==> src/rtl/morse_key_decoder.sv <==
`default_nettype none
// ============================================================================
// Module   : morse_key_decoder
// Brief    : Debounces a telegraph key and three buttons, times key presses
//            against a Morse unit and emits decoded ASCII plus LCD commands.
//            Define MORSE_PUNCT_EN for a 6-symbol buffer with . , ? decodes.
// Revision : 1.0  initial release
// ============================================================================
module morse_key_decoder #(
    parameter int UNIT_CYC     = 100000,
    parameter int DEBOUNCE_CYC = 5000
) (
    input  logic       clk,
    input  logic       rst_n,
    input  logic       key_in,
    input  logic       btn_row_in,
    input  logic       btn_transfer_in,
    input  logic       btn_clear_in,
    output logic [7:0] char_out,
    output logic       char_valid,
    output logic       char_to_row2,
    output logic       transfer_to_row1,
    output logic       clear_out
);

`ifdef MORSE_PUNCT_EN
    localparam int c_MAX_LEN = 6;
`else
    localparam int c_MAX_LEN = 5;
`endif
    localparam int                c_DB_W        = (DEBOUNCE_CYC > 1) ? $clog2(DEBOUNCE_CYC + 1) : 1;
    localparam logic [c_DB_W-1:0] c_DB_LAST     = c_DB_W'(DEBOUNCE_CYC - 1);
    localparam logic [19:0]       c_DOT_LIMIT   = 20'(2 * UNIT_CYC);
    localparam logic [19:0]       c_LETTER_LAST = 20'(3 * UNIT_CYC - 1);
    localparam logic [19:0]       c_WORD_LAST   = 20'(7 * UNIT_CYC - 1);
    localparam logic [2:0]        c_LEN_FULL    = 3'(c_MAX_LEN);
    localparam logic [7:0]        c_SPACE       = 8'h20;
    localparam logic [7:0]        c_STAR        = 8'h2A;

    typedef enum logic [2:0] {
        S_IDLE  = 3'd0,
        S_PRESS = 3'd1,
        S_GAP   = 3'd2,
        S_EMIT  = 3'd3,
        S_WORD  = 3'd4,
        S_SPACE = 3'd5
    } state_t;

    // ------------------------------------------------------------------
    // Input conditioning: bit 0 key, 1 row, 2 transfer, 3 clear
    // ------------------------------------------------------------------
    logic [3:0] w_raw;
    logic [3:0] w_deb;
    logic [3:0] r_deb_d;
    logic [3:0] w_rise;

    assign w_raw = {btn_clear_in, btn_transfer_in, btn_row_in, key_in};

    generate
        for (genvar i = 0; i < 4; i++) begin : g_cond
            logic [1:0]        r_sync;
            logic [c_DB_W-1:0] r_cnt;
            logic              r_level;

            always_ff @(posedge clk or negedge rst_n) begin
                if (!rst_n) begin
                    r_sync  <= 2'b00;
                    r_cnt   <= '0;
                    r_level <= 1'b0;
                end else begin
                    r_sync <= {r_sync[0], w_raw[i]};
                    // Any bounce back to the accepted level restarts the stability window.
                    if (r_sync[1] == r_level) begin
                        r_cnt <= '0;
                    end else if (r_cnt == c_DB_LAST) begin
                        r_level <= r_sync[1];
                        r_cnt   <= '0;
                    end else begin
                        r_cnt <= r_cnt + 1'b1;
                    end
                end
            end

            assign w_deb[i] = r_level;
        end
    endgenerate

    always_ff @(posedge clk or negedge rst_n) begin
        if (!rst_n) r_deb_d <= 4'b0000;
        else        r_deb_d <= w_deb;
    end

    assign w_rise = w_deb & ~r_deb_d;

    logic w_key_rise, w_key_fall, w_row_rise, w_tr_rise, w_clr_rise;
    assign w_key_rise = w_rise[0];
    assign w_key_fall = ~w_deb[0] & r_deb_d[0];
    assign w_row_rise = w_rise[1];
    assign w_tr_rise  = w_rise[2];
    assign w_clr_rise = w_rise[3];

    // ------------------------------------------------------------------
    // Press / release duration, restarted on every key edge
    // ------------------------------------------------------------------
    logic [19:0] r_dur;

    always_ff @(posedge clk or negedge rst_n) begin
        if (!rst_n)                       r_dur <= '0;
        else if (w_key_rise | w_key_fall) r_dur <= '0;
        else if (r_dur != '1)             r_dur <= r_dur + 20'd1;
    end

    // ------------------------------------------------------------------
    // Symbol buffer and decode; symbols shift in at the LSB
    // ------------------------------------------------------------------
    logic [2:0] r_len;
    logic [5:0] r_bits;
    logic       r_ovf;
    logic       w_is_dash;
    logic [7:0] w_decoded;

    function automatic logic [7:0] f_decode(input logic [2:0] len, input logic [5:0] bits);
        logic [7:0] ch;
        case ({len, bits})
            {3'd2, 6'b000001}: ch = 8'h41; // A
            {3'd4, 6'b001000}: ch = 8'h42; // B
            {3'd4, 6'b001010}: ch = 8'h43; // C
            {3'd3, 6'b000100}: ch = 8'h44; // D
            {3'd1, 6'b000000}: ch = 8'h45; // E
            {3'd4, 6'b000010}: ch = 8'h46; // F
            {3'd3, 6'b000110}: ch = 8'h47; // G
            {3'd4, 6'b000000}: ch = 8'h48; // H
            {3'd2, 6'b000000}: ch = 8'h49; // I
            {3'd4, 6'b000111}: ch = 8'h4A; // J
            {3'd3, 6'b000101}: ch = 8'h4B; // K
            {3'd4, 6'b000100}: ch = 8'h4C; // L
            {3'd2, 6'b000011}: ch = 8'h4D; // M
            {3'd2, 6'b000010}: ch = 8'h4E; // N
            {3'd3, 6'b000111}: ch = 8'h4F; // O
            {3'd4, 6'b000110}: ch = 8'h50; // P
            {3'd4, 6'b001101}: ch = 8'h51; // Q
            {3'd3, 6'b000010}: ch = 8'h52; // R
            {3'd3, 6'b000000}: ch = 8'h53; // S
            {3'd1, 6'b000001}: ch = 8'h54; // T
            {3'd3, 6'b000001}: ch = 8'h55; // U
            {3'd4, 6'b000001}: ch = 8'h56; // V
            {3'd3, 6'b000011}: ch = 8'h57; // W
            {3'd4, 6'b001001}: ch = 8'h58; // X
            {3'd4, 6'b001011}: ch = 8'h59; // Y
            {3'd4, 6'b001100}: ch = 8'h5A; // Z
            {3'd5, 6'b011111}: ch = 8'h30;
            {3'd5, 6'b001111}: ch = 8'h31;
            {3'd5, 6'b000111}: ch = 8'h32;
            {3'd5, 6'b000011}: ch = 8'h33;
            {3'd5, 6'b000001}: ch = 8'h34;
            {3'd5, 6'b000000}: ch = 8'h35;
            {3'd5, 6'b010000}: ch = 8'h36;
            {3'd5, 6'b011000}: ch = 8'h37;
            {3'd5, 6'b011100}: ch = 8'h38;
            {3'd5, 6'b011110}: ch = 8'h39;
`ifdef MORSE_PUNCT_EN
            {3'd6, 6'b010101}: ch = 8'h2E;
            {3'd6, 6'b110011}: ch = 8'h2C;
            {3'd6, 6'b001100}: ch = 8'h3F;
`endif
            default:           ch = c_STAR;
        endcase
        return ch;
    endfunction

    assign w_is_dash = (r_dur >= c_DOT_LIMIT);
    assign w_decoded = r_ovf ? c_STAR : f_decode(r_len, r_bits);

    // ------------------------------------------------------------------
    // Control FSM
    // ------------------------------------------------------------------
    state_t     r_state, w_state_nxt;
    logic       w_fire;
    logic [7:0] w_fire_char;
    logic       w_buf_clr;
    logic       w_append;

    always_ff @(posedge clk or negedge rst_n) begin
        if (!rst_n) r_state <= S_IDLE;
        else        r_state <= w_state_nxt;
    end

    always_comb begin
        w_state_nxt = r_state;
        w_fire      = 1'b0;
        w_fire_char = c_SPACE;
        w_buf_clr   = 1'b0;
        w_append    = 1'b0;
        case (r_state)
            S_IDLE: begin
                if (w_key_rise) w_state_nxt = S_PRESS;
            end
            S_PRESS: begin
                if (w_key_fall) begin
                    w_append    = 1'b1;
                    w_state_nxt = S_GAP;
                end
            end
            // Leaving one count early puts char_valid right after the count hits 3 units.
            S_GAP: begin
                if (w_key_rise)                  w_state_nxt = S_PRESS;
                else if (r_dur == c_LETTER_LAST) w_state_nxt = S_EMIT;
            end
            S_EMIT: begin
                if (!w_tr_rise) begin
                    w_fire      = 1'b1;
                    w_fire_char = w_decoded;
                    w_buf_clr   = 1'b1;
                    w_state_nxt = w_key_rise ? S_PRESS : S_WORD;
                end
            end
            S_WORD: begin
                if (w_key_rise)                w_state_nxt = S_PRESS;
                else if (r_dur == c_WORD_LAST) w_state_nxt = S_SPACE;
            end
            S_SPACE: begin
                if (!w_tr_rise) begin
                    w_fire      = 1'b1;
                    w_fire_char = c_SPACE;
                    w_state_nxt = w_key_rise ? S_PRESS : S_IDLE;
                end
            end
            default: w_state_nxt = S_IDLE;
        endcase
        if (w_clr_rise) begin
            w_state_nxt = S_IDLE;
            w_fire      = 1'b0;
            w_buf_clr   = 1'b1;
            w_append    = 1'b0;
        end
    end

    always_ff @(posedge clk or negedge rst_n) begin
        if (!rst_n) begin
            r_len  <= 3'd0;
            r_bits <= 6'd0;
            r_ovf  <= 1'b0;
        end else if (w_buf_clr) begin
            r_len  <= 3'd0;
            r_bits <= 6'd0;
            r_ovf  <= 1'b0;
        end else if (w_append) begin
            if (r_len == c_LEN_FULL) begin
                r_ovf <= 1'b1;
            end else begin
                r_bits <= {r_bits[4:0], w_is_dash};
                r_len  <= r_len + 3'd1;
            end
        end
    end

    // ------------------------------------------------------------------
    // Registered outputs
    // ------------------------------------------------------------------
    logic [7:0] r_char_out;
    logic       r_char_valid, r_row2, r_transfer, r_clear;

    always_ff @(posedge clk or negedge rst_n) begin
        if (!rst_n) begin
            r_char_out   <= c_SPACE;
            r_char_valid <= 1'b0;
            r_row2       <= 1'b0;
            r_transfer   <= 1'b0;
            r_clear      <= 1'b0;
        end else begin
            r_char_valid <= w_fire;
            r_transfer   <= w_tr_rise & ~w_clr_rise;
            r_clear      <= w_clr_rise;
            if (w_fire) r_char_out <= w_fire_char;
            if (w_clr_rise)      r_row2 <= 1'b0;
            else if (w_tr_rise)  r_row2 <= 1'b1;
            else if (w_row_rise) r_row2 <= ~r_row2;
        end
    end

    assign char_out         = r_char_out;
    assign char_valid       = r_char_valid;
    assign char_to_row2     = r_row2;
    assign transfer_to_row1 = r_transfer;
    assign clear_out        = r_clear;

endmodule
`default_nettype wire

==> config.mk <==
export PLATFORM = asap7
export DESIGN_NAME = morse_key_decoder
export DESIGN_NICKNAME = d
export VERILOG_FILES = /design/src/rtl/morse_key_decoder.sv
export SDC_FILE = /design/constraint.sdc
export NUM_CORES = 1
export LEC_CHECK = 0
export BUFFER_PORTS_ARGS = -buffer_cell BUFx3_ASAP7_75t_R
export CORE_ASPECT_RATIO = 2
export CORE_UTILIZATION = 62
export CORNER = TC
export DETAILED_ROUTE_END_ITERATION = 8
export PLACE_DENSITY = 0.82
export SETUP_SLACK_MARGIN = 50.0
export SLEW_MARGIN = 20
export SYNTH_ARGS = -nofsm -noshare
export SYNTH_HDL_FRONTEND = slang
export SYNTH_SLANG_ARGS = --single-unit
==> constraint.sdc <==
# times in ps, capacitances in fF
create_clock -name clk -period 435 [get_ports clk]
set_input_delay 87 -clock clk [delete_from_list [all_inputs] [get_ports clk]]
set_output_delay 87 -clock clk [all_outputs]
set_load 5 [all_outputs]
==> results of run 1 <==
==> critical path: cells and delay by family, from the launching register on <==
family | cells | cell delay, ps
DFF | 1 | 74
buffers and inverters | 1 | 30
and+or+nand+nor | 6 | 254
==> logic make-up (layout without fill, tap and decap cells) <==
logic type,Yosys count,in the layout
xor gates and xnor gates,19,19
DFF,112,112
buffers and inverters,71,100
and+or+nand+nor,291,291
AOI/OAI and AO/OA,93,93
other,2,113
==> flip-flops by register name (all words and copies together), names as in the netlist <==
| register | flops |
|---|---|
| transfer_to_row1 | 1 |
| r_deb_d | 4 |
| r_ovf | 1 |
| r_bits | 6 |
| r_dur | 20 |
| r_state | 3 |
| g_cond.r_level | 4 |
| clear_out | 1 |
| r_len | 3 |
| char_to_row2 | 1 |
| char_out | 7 |
| g_cond.r_sync | 8 |
| char_valid | 1 |
| g_cond.r_cnt | 52 |
==> power by group <==
part           switching [uW]  internal, uW  leakage [uW]
clock network             104          64.9       0.00237
logic                    17.8          7.62        0.0562
registers                4.25           179        0.0164
total                     126           252        0.0750
==> what timing repair did <==
| action | CTS | global route |
|---|---|---|
| pin swaps | 1 | 1 |
| setup endpoints to repair | 3 | 2 |
| setup buffers | 5 | 0 |
| hold buffers | 0 | 0 |
==> metal layers <==
metal  wire length, um  vias to the layer above
M4                  78                       40
M1                   -                     2226
M7                   0                        -
M3                 904                      300
M5                  44                        0
M2                 460                     3217
M6                   0                        0
==> cell usage after synthesis (all sizes together) <==
master	instances
AO32	9
INV	54
NAND2	58
OR3	35
XOR2	9
AO21	30
NOR2	10
OR2	26
OA21	14
NOR3	1
AO221	2
AND5	6
OR5	16
OA211	13
AOI21	8
AND4	25
OAI21	13
TIEHI	1
TIELO	1
DFFASRHQN	112
AOI22	1
AND2	33
XNOR2	10
BUF	17
AND3	68
AOI211	1
AO22	2
OR4	13
==> stage by stage <==
step           std cells  hold WS, ps
2_1_floorplan        699         46.6
3_3_place_gp         829         46.8
6_report             850         12.9
3_5_place_dp         829         46.9
4_1_cts              850         11.0
5_1_grt              850         7.47
==> worst min-delay path by stage <==
stage,endpoint,depth (start not counted)
5_1_grt,g_cond[2].r_sync[0],1
3_3_place_gp,g_cond[3].r_sync[1],1
4_1_cts,g_cond[2].r_sync[0],1
6_report,g_cond[0].r_sync[0],1
3_5_place_dp,g_cond[1].r_sync[1],1
2_1_floorplan,g_cond[0].r_sync[1],1
==> layout make-up <==
class	instances	area, sq um
multi-input combinational	403	39.9
clock buffer	11	1.33
fill	705	37.8
tap	122	3.56
clock inverter	5	0.977
sequential	112	42.5
tie	113	4.94
timing repair buffer	30	2.68
inverter	54	2.38
==> impl_metrics.env, run 1 <==
export IMPL_design_area_sq_um=98.3
export IMPL_placement_rows=61
export IMPL_fmax_mhz=2640
export IMPL_design_portCount=18
export IMPL_busiest_layer="M3"
export IMPL_die_area_sq_um=193
export IMPL_num_nets_final=729
export IMPL_synth_cell_area_sq_um=86.3
export IMPL_ff2ff_setup_slack_ps=56
export IMPL_finClkSkew_ps=6.12
export IMPL_grtUsagem2_pct=17.3
export IMPL_slew_headroom_pct=32.6
export IMPL_worst_pin_slew_ps=216
export IMPL_synth_distinct_cells=39
export IMPL_maxCapViolCount=0
export IMPL_slowest_stage="DFFASRHQNx1"
export IMPL_cts_made_buffers=9
export IMPL_p_total_uw=378
export IMPL_vdd_drop_max_v=0.00226
export IMPL_cts_root_buffer_cell="BUFx4"
export IMPL_netlist_instances=588
export IMPL_drv_slew=0
export IMPL_clock_sinks=112
export IMPL_synth_compound_area_share_pct=11.5
export IMPL_synth_comb_area_leader="simple AND/OR/NAND/NOR gates"
export IMPL_setup_viol=0
export IMPL_area_growth_pct=13.9
export IMPL_layout_common_cells="DFFASRHQNx1, TIEHIx1, AND3x1"
export IMPL_r2r_cells=7
export IMPL_dp_hpwl_um=1120
export IMPL_grt_overflow=0
export IMPL_grt_pass1_wl_um=2480
export IMPL_netlist_area_leader_share_pct=49.2
export IMPL_fin_ws_ps=55.6
export IMPL_hold_class="in2reg"
export IMPL_synth_simple_area_share_pct=31.2
export IMPL_min_period_ps=379
export IMPL_drtIter0Drc=183
export IMPL_min_delay_start="key_in"
export IMPL_r2r_start="r_dur[12]"
export IMPL_drc=0
export IMPL_first_pass_iters=4
export IMPL_crit_path_cell_trace="OR5x1, OR4x2, OR5x2, NOR2x2, BUFx3, OR3x1, AND3x1"
export IMPL_yosysWarnings=1
export IMPL_postRouteAntennaNets=0
export IMPL_drive_gt1_share_pct=21.7
export IMPL_max_stage_delay_ps=74
export IMPL_cts_tree="done"
export IMPL_htree_num_levels=3
export IMPL_cts_resized=0
export IMPL_coreArea_sq_um=136
export IMPL_worstPathMaxFanout=12
export IMPL_r2r_end="r_dur[4]"
export IMPL_grt_max_degree=56
export IMPL_p_leak_uw=0.0750
export IMPL_yosysTopAreaCell="DFFASRHQNx1"
export IMPL_utilization_pct=72.2
export IMPL_p_per_area_mw_per_mm2=3840
export IMPL_grt_pass1_vias=5597
export IMPL_antenna_cells=0
export IMPL_crit_path_start_kind="flop"
export IMPL_fp_dieH_um=18.7
export IMPL_clock_latency_ps=69
export IMPL_synth_xor_area_share_pct=3.57
export IMPL_rsz0062_at_grt="no"
export IMPL_vias=5783
export IMPL_use_m3_pct=24.2
export IMPL_syn_avg_cell_area_sq_um=0.147
export IMPL_start_util_pct=63.4
export IMPL_routed_wl_um=1490
export IMPL_synth_seq_cells=112
export IMPL_routabilityCongestion=0.552
export IMPL_wl_per_cell_um=1.75
export IMPL_io_buffer_count=16
export IMPL_hold_violations=0
export IMPL_tns_ps=0
export IMPL_post_route_period_util_pct=87.2
export IMPL_place_area_sq_um=95.5
export IMPL_dp_slack_ps=26.1
export IMPL_cp_required_ps=485
export IMPL_synth_fa_ha_area_share_pct=0
export IMPL_criticalPathCategory="reg2reg"
export IMPL_synth_seq_area_share_pct=49.2
export IMPL_die_x_um=10.3
export IMPL_synth_area_leaders="DFFASRHQNx1, AND3x1, NAND2x1"
export IMPL_cp_data_arrival_time_ps=429
export IMPL_startpoint="r_dur[12]"
export IMPL_clk_pin_slew_worst_paths_ps=33
export IMPL_cts_buffer_depth=2
export IMPL_status="finished, final reports clean"
export IMPL_endpoint="r_dur[4]"
export IMPL_track_usage_pct=9.62
export IMPL_vias_per_cell=6.80
export IMPL_cp_end_kind="flop"
export IMPL_gr_usage_m4_pct=1.53
No activity file was read; power rests on OpenSTA's default activity.
==> run 2, diff against run 1 <==
--- a/config.mk
+++ b/config.mk
@@ -5,11 +5,13 @@
 export SDC_FILE = /design/constraint.sdc
 export NUM_CORES = 1
 export LEC_CHECK = 0
+export ABC_AREA = 1
 export BUFFER_PORTS_ARGS = -buffer_cell BUFx3_ASAP7_75t_R
 export CORE_ASPECT_RATIO = 2
-export CORE_UTILIZATION = 62
+export CORE_UTILIZATION = 63
 export CORNER = TC
 export DETAILED_ROUTE_END_ITERATION = 8
+export GPL_ROUTABILITY_DRIVEN = 0
 export PLACE_DENSITY = 0.82
 export SETUP_SLACK_MARGIN = 50.0
 export SLEW_MARGIN = 20
==> run 2 against run 1 <==
Against the previous run:
- synthesized area increased by 18%
- setup slack improved by 35 ps
- sequential power about the same
==> impl_metrics.env, run 2 <==
export IMPL_drc=0
export IMPL_fillCellCount=842
export IMPL_path_delay_family="simple AND/OR/NAND/NOR gates"
export IMPL_fmax_mhz=2900
export IMPL_layout_common_cells="INVx1, DFFASRHQNx1, TIEHIx1"
export IMPL_r2r_end="char_out[6]"
export IMPL_coreArea_sq_um=159
export IMPL_first_pass_iters=4
export IMPL_antenna_cells=0
export IMPL_crit_buf_inv=2
export IMPL_wl_per_cell_um=1.59
export IMPL_endpoint="char_out[6]"
export IMPL_yosysWarnings=1
export IMPL_yosysMostFrequentCell="INVx1"
export IMPL_routed_wl_um=1630
export IMPL_cp_end_kind="flop"
export IMPL_p_sw_share_pct=36.4
export IMPL_maxCapViolCount=0
export IMPL_synth_distinct_cells=42
export IMPL_area_growth_pct=11.0
export IMPL_combPwrFrac_pct=6.8
export IMPL_path_depth=9
export IMPL_r2r_cells=9
export IMPL_synth_seq_area_share_pct=41.7
export IMPL_synth_area_leaders="DFFASRHQNx1, NAND2x1, NOR2x1"
export IMPL_placement_rows=66
export IMPL_largest_reg_flops=52
export IMPL_crit_path_cell_trace="INVx2, NOR2x2, NAND2x1, NAND3x1, INVx2, NAND2x1, NOR2x2, NAND2x2, AO21x2"
export IMPL_internal_power_uw=233
export IMPL_num_nets_final=895
export IMPL_drv_slew=0
export IMPL_synth_seq_cells=112
export IMPL_post_cts_setup_buffers=0
export IMPL_cp_required_ps=489
export IMPL_grt_pass1_wl_um=2790
export IMPL_rsz0062_at_grt="no"
export IMPL_finClkSkew_ps=6.94
export IMPL_clk_pin_slew_worst_paths_ps=33
export IMPL_vdd_drop_max_v=0.00193
export IMPL_slew_headroom_pct=48.4
export IMPL_tns_ps=0
export IMPL_min_period_ps=345
export IMPL_dp_hpwl_um=1260
export IMPL_synthTopCellsByCount="INVx1, DFFASRHQNx1, NAND2x1"
export IMPL_die_area_sq_um=219
export IMPL_worst_pin_slew_ps=165
export IMPL_p_sw_uw=134
export IMPL_grt_overflow=0
export IMPL_vias_per_cell=6.41
export IMPL_hold_violations=0
export IMPL_htree_num_levels=3
export IMPL_dp_slack_ps=97.6
export IMPL_fp_dieH_um=20.0
export IMPL_synthArstFlopShare_pct=100
export IMPL_clock_latency_ps=71
export IMPL_synth_cell_area_sq_um=102
export IMPL_grt_pass1_vias=6238
export IMPL_reg_largest_list="g_cond.r_cnt x52, r_dur x20, g_cond.r_sync x8"
export IMPL_hold_class="in2reg"
export IMPL_drive_gt1_share_pct=15.3
export IMPL_utilization_pct=71.1
export IMPL_ff2ff_setup_slack_ps=90
export IMPL_yosysTopAreaCell="DFFASRHQNx1"
export IMPL_cp_data_arrival_time_ps=399
export IMPL_design_portCount=18
export IMPL_grt_max_degree=58
export IMPL_io_buffer_count=16
export IMPL_worstPathMaxFanout=8
export IMPL_cts_buffer_depth=2
export IMPL_cts_resized=0
export IMPL_clkPwrFrac_pct=43.7
export IMPL_seqPwrFrac_pct=49.5
export IMPL_start_util_pct=64.1
export IMPL_status="finished, final reports clean"
export IMPL_cts_root_buffer_cell="BUFx4"
export IMPL_post_route_period_util_pct=79.2
export IMPL_final_common_cell="INVx1"
export IMPL_cts_tree="done"
export IMPL_drtIter0Drc=162
export IMPL_crit_path_start_kind="flop"
export IMPL_vias=6574
export IMPL_netlist_area_leader_share_pct=41.7
export IMPL_postRouteAntennaNets=0
export IMPL_criticalPathCategory="reg2reg"
export IMPL_cts_made_buffers=9
export IMPL_p_leak_uw=0.0842
export IMPL_synth_flop_cell="DFFASRHQNx1"
export IMPL_startpoint="r_len[2]"
export IMPL_fin_ws_ps=90.3
export IMPL_setup_viol=0
export IMPL_track_usage_pct=9.44
export IMPL_slowest_stage="DFFASRHQNx1"
export IMPL_syn_avg_cell_area_sq_um=0.134
export IMPL_p_per_area_mw_per_mm2=3250
export IMPL_clock_sinks=112
export IMPL_hold_buffers=0
export IMPL_regMostFlops="g_cond.r_cnt"
export IMPL_max_stage_delay_ps=106
export IMPL_netlist_instances=760
export IMPL_r2r_start="r_len[2]"
export IMPL_die_x_um=11.0
[run 2: cell count changes after synthesis, sizes merged, moves of 10 or more]
| cell | previous run | this run |
|---|---|---|
| AND4 | 25 | 7 |
| AO21 | 30 | 20 |
| OA211 | 13 | 1 |
| OR2 | 26 | 5 |
| OR5 | 16 | 1 |
| INV | 54 | 131 |
| NOR2 | 10 | 93 |
| OAI21 | 13 | 37 |
| NAND2 | 58 | 119 |
| OR3 | 35 | 24 |
| AOI21 | 8 | 21 |
| NAND3 | 0 | 22 |
[run 2: worst register-to-register path, delay by kind of cell (launching register included)]
family / cells / stage delay (ps)
AND/OR/NAND/NOR: 6 / 143
flip-flops: 1 / 106
buffers and inverters: 2 / 60
AO/OA/AOI/OAI: 1 / 21
[run 2: worst min path at each step]
stage | start | depth (start not counted) | slack (ps) | to
2_1_floorplan | g_cond[0].r_sync[0] | 1 | 47 | g_cond[0].r_sync[1]
3_3_place_gp | g_cond[2].r_sync[0] | 1 | 47 | g_cond[2].r_sync[1]
3_5_place_dp | g_cond[2].r_sync[0] | 1 | 48 | g_cond[2].r_sync[1]
4_1_cts | btn_row_in | 1 | 9 | g_cond[1].r_sync[0]
5_1_grt | btn_transfer_in | 1 | 6 | g_cond[2].r_sync[0]
6_report | key_in | 1 | 11 | g_cond[0].r_sync[0]
[run 2: logic make-up after synthesis]
| group | synth area share, % |
|---|---|
| buf+inv | 7.16 |
| xor+xnor | 2.36 |
| other cells | 0.0860 |
| compound gates | 12.0 |
| simple gates | 36.6 |
| flops | 41.7 |
[run 2: area by class of cell]
| class | count | area, sq um | share of cell area, % |
|---|---|---|---|
| tie cells | 113 | 4.94 | 4.38 |
| inverters | 131 | 5.95 | 5.27 |
| repair buffers | 19 | 1.72 | 1.52 |
| clock buffers | 9 | 0.919 | 0.813 |
| clock inverters | 7 | 1.15 | 1.02 |
| well taps | 132 | 3.85 | 3.41 |
| multi-input cells | 503 | 51.9 | 46.0 |
| flip-flops and latches | 112 | 42.5 | 37.6 |
[run 2: metrics by stage]
stage	power (uW)	hold WS, ps	std cells	area (sq um)
after global placement	212	47.1	1010	111
final	367	11.2	1026	113
after global routing	378	5.93	1026	113
after detailed placement	213	47.5	1010	111
after CTS	369	9.42	1026	113
after floorplan	204	46.6	871	107
[run 2: power by group through the flow]
stage	registers (uW)	logic, uW	clock network (uW)
floorplan	188	16.5	0
global placement	188	24.5	0
detailed placement	188	24.7	0
CTS	182	24.7	163
global route	182	27.0	169
finish	182	25.0	160
[run 2: routing by layer]
| metal | track usage (%) | vias up | wire (um) |
|---|---|---|---|
| M7 | 0 | - | 0 |
| M6 | 0 | 0 | 0 |
| M5 | 2.28 | 0 | 27 |
| M4 | 1.66 | 28 | 128 |
| M3 | 20.4 | 354 | 890 |
| M2 | 21.5 | 3631 | 584 |
| M1 | - | 2561 | - |
==> run 3, diff against run 2 <==
==> constraint.sdc (replaced) <==
# times in ps, capacitances in fF
create_clock -name clk -period 330 [get_ports clk]
set_input_delay 66 -clock clk [delete_from_list [all_inputs] [get_ports clk]]
set_output_delay 66 -clock clk [all_outputs]
set_load 5 [all_outputs]
==> run 3 against run 2 <==
Against the previous run:
- critical path depth increased by 2
- clock power increased by 41%
- sequential power increased by 31%
- non-clock buffer count increased by 91
- clock skew decreased by 0.95 ps
- via count increased by 9.1%
- die area unchanged
- first-iteration DRC count decreased by 45%
- total power increased by 37%
- count of clock-buffer cells in the layout increased by 2
- routed wire length increased by 16%
==> impl_metrics.env, run 3 (same netlist as run 2, synthesis figures left out) <==
export IMPL_status="finished, final reports clean"
export IMPL_fmax_mhz=3250
export IMPL_place_area_sq_um=113
export IMPL_r2r_cells=11
export IMPL_reg_largest_list="g_cond.r_cnt x52, r_dur x20, g_cond.r_sync x8"
export IMPL_drive_gt1_share_pct=26.3
export IMPL_crit_buf_inv=3
export IMPL_cp_data_arrival_time_ps=362
export IMPL_placement_rows=66
export IMPL_cts_root_buffer_cell="BUFx4"
export IMPL_drv_slew=0
export IMPL_vias_per_cell=6.42
export IMPL_finClkSkew_ps=5.99
export IMPL_first_pass_iters=3
export IMPL_clock_sinks=112
export IMPL_crit_path_cell_trace="BUFx3, BUFx6f, NAND2x2, NOR2x1, NAND2x1, NAND3x1, INVx2, NAND2x1, NOR2x2, NAND2x2, AO21x2"
export IMPL_holdPathEnd="g_cond[2].r_sync[0]"
export IMPL_grt_max_degree=34
export IMPL_fin_ws_ps=22.3
export IMPL_area_growth_pct=21.3
export IMPL_whs_path_depth=2
export IMPL_die_area_sq_um=219
export IMPL_dp_hpwl_um=1340
export IMPL_p_total_uw=504
export IMPL_whs_ps=7.56
export IMPL_largest_reg_flops=52
export IMPL_maxCapViolCount=0
export IMPL_criticalPathCategory="reg2reg"
export IMPL_cp_required_ps=384
export IMPL_die_x_um=11.0
export IMPL_p_per_area_mw_per_mm2=4080
export IMPL_setup_viol=0
export IMPL_vdd_drop_max_v=0.00249
export IMPL_routed_wl_um=1890
export IMPL_r2r_end="char_out[6]"
export IMPL_clock_latency_ps=70
export IMPL_coreArea_sq_um=159
export IMPL_hold_class="in2reg"
export IMPL_min_period_ps=308
export IMPL_worstPathMaxFanout=4
export IMPL_track_usage_pct=10.3
export IMPL_worst_pin_slew_ps=111
export IMPL_clk_pin_slew_worst_paths_ps=33
export IMPL_vias=7170
export IMPL_cts_made_buffers=9
export IMPL_dp_slack_ps=13.5
export IMPL_fp_dieH_um=20.0
export IMPL_max_stage_delay_ps=66
export IMPL_post_route_period_util_pct=93.2
export IMPL_rsz0062_at_grt="yes"
export IMPL_slew_headroom_pct=65.4
export IMPL_cts_buffer_depth=2
export IMPL_r2r_start="r_bits[1]"
export IMPL_wl_per_cell_um=1.69
export IMPL_slowest_stage="DFFASRHQNx1"
export IMPL_hold_violations=0
export IMPL_cp_end_kind="flop"
export IMPL_cts_tree="done"
export IMPL_fillCellCount=707
export IMPL_layout_common_cells="DFFASRHQNx1, TIEHIx1, INVx1"
export IMPL_grt_pass1_vias=6523
export IMPL_start_util_pct=64.1
export IMPL_antenna_cells=0
export IMPL_drtIter0Drc=89
export IMPL_min_delay_start="btn_transfer_in"
export IMPL_tns_ps=0
export IMPL_path_delay_family="simple AND/OR/NAND/NOR gates"
export IMPL_io_buffer_count=16
export IMPL_design_area_sq_um=123
export IMPL_grt_pass1_wl_um=3010
export IMPL_ff2ff_setup_slack_ps=22
export IMPL_p_leak_uw=0.107
export IMPL_regMostFlops="g_cond.r_cnt"
export IMPL_htree_num_levels=3
export IMPL_num_nets_final=986
export IMPL_postRouteAntennaNets=0
export IMPL_grt_overflow=0
export IMPL_design_portCount=18
export IMPL_crit_path_start_kind="flop"
export IMPL_drc=0
run 3: where the power goes:
part	internal, uW	total [uW]	switching, uW	leakage [uW]
sequential	235	238	3.18	0.0164
clock	82.8	226	143	0.00231
combinational	12.4	40.2	27.7	0.0879
total	330	504	174	0.107
run 3: metrics by stage:
step / cells / utilization, %
floorplan: 871 / -
global placement: 1029 / 71.3
detailed placement: 1029 / 71.3
CTS: 1089 / 75.5
global route: 1117 / 77.8
finish: 1117 / 77.8
run 3: cell type report:
type	count	area (sq um)	area share, %
Tie cell	113	4.94	4.00
Clock inverter	5	0.919	0.744
Inverter	131	6.09	4.94
Tap cell	132	3.85	3.12
Multi-Input combinational cell	503	53.6	43.4
Timing Repair Buffer	110	10.3	8.37
Clock buffer	11	1.30	1.05
Sequential cell	112	42.5	34.4
run 3: timing repair:
action	CTS	global route
hold buffers	4	1
pin swaps	24	33
hold endpoints to repair	4	4
setup endpoints to repair	38	38
resized for setup	12	24
setup buffers	40	27
run 3: worst max path at each step:
stage,start,end,slack [ps],cells past startpoint
CTS,r_bits[5],char_out[6],28,10
finish,r_bits[1],char_out[6],22,11
global placement,r_len[0],char_out[4],21,10
global route,r_bits[1],char_out[6],15,11
floorplan,r_bits[4],char_out[1],34,11
detailed placement,r_len[0],char_out[2],13,10
run 3: metal layers:
| layer | wire length (um) | vias up | track usage, % |
|---|---|---|---|
| M7 | 0 | - | 0 |
| M6 | 0 | 0 | 0 |
| M5 | 29 | 0 | 2.37 |
| M4 | 159 | 26 | 1.67 |
| M3 | 1050 | 400 | 22.6 |
| M2 | 647 | 4003 | 23.1 |
| M1 | - | 2741 | - |
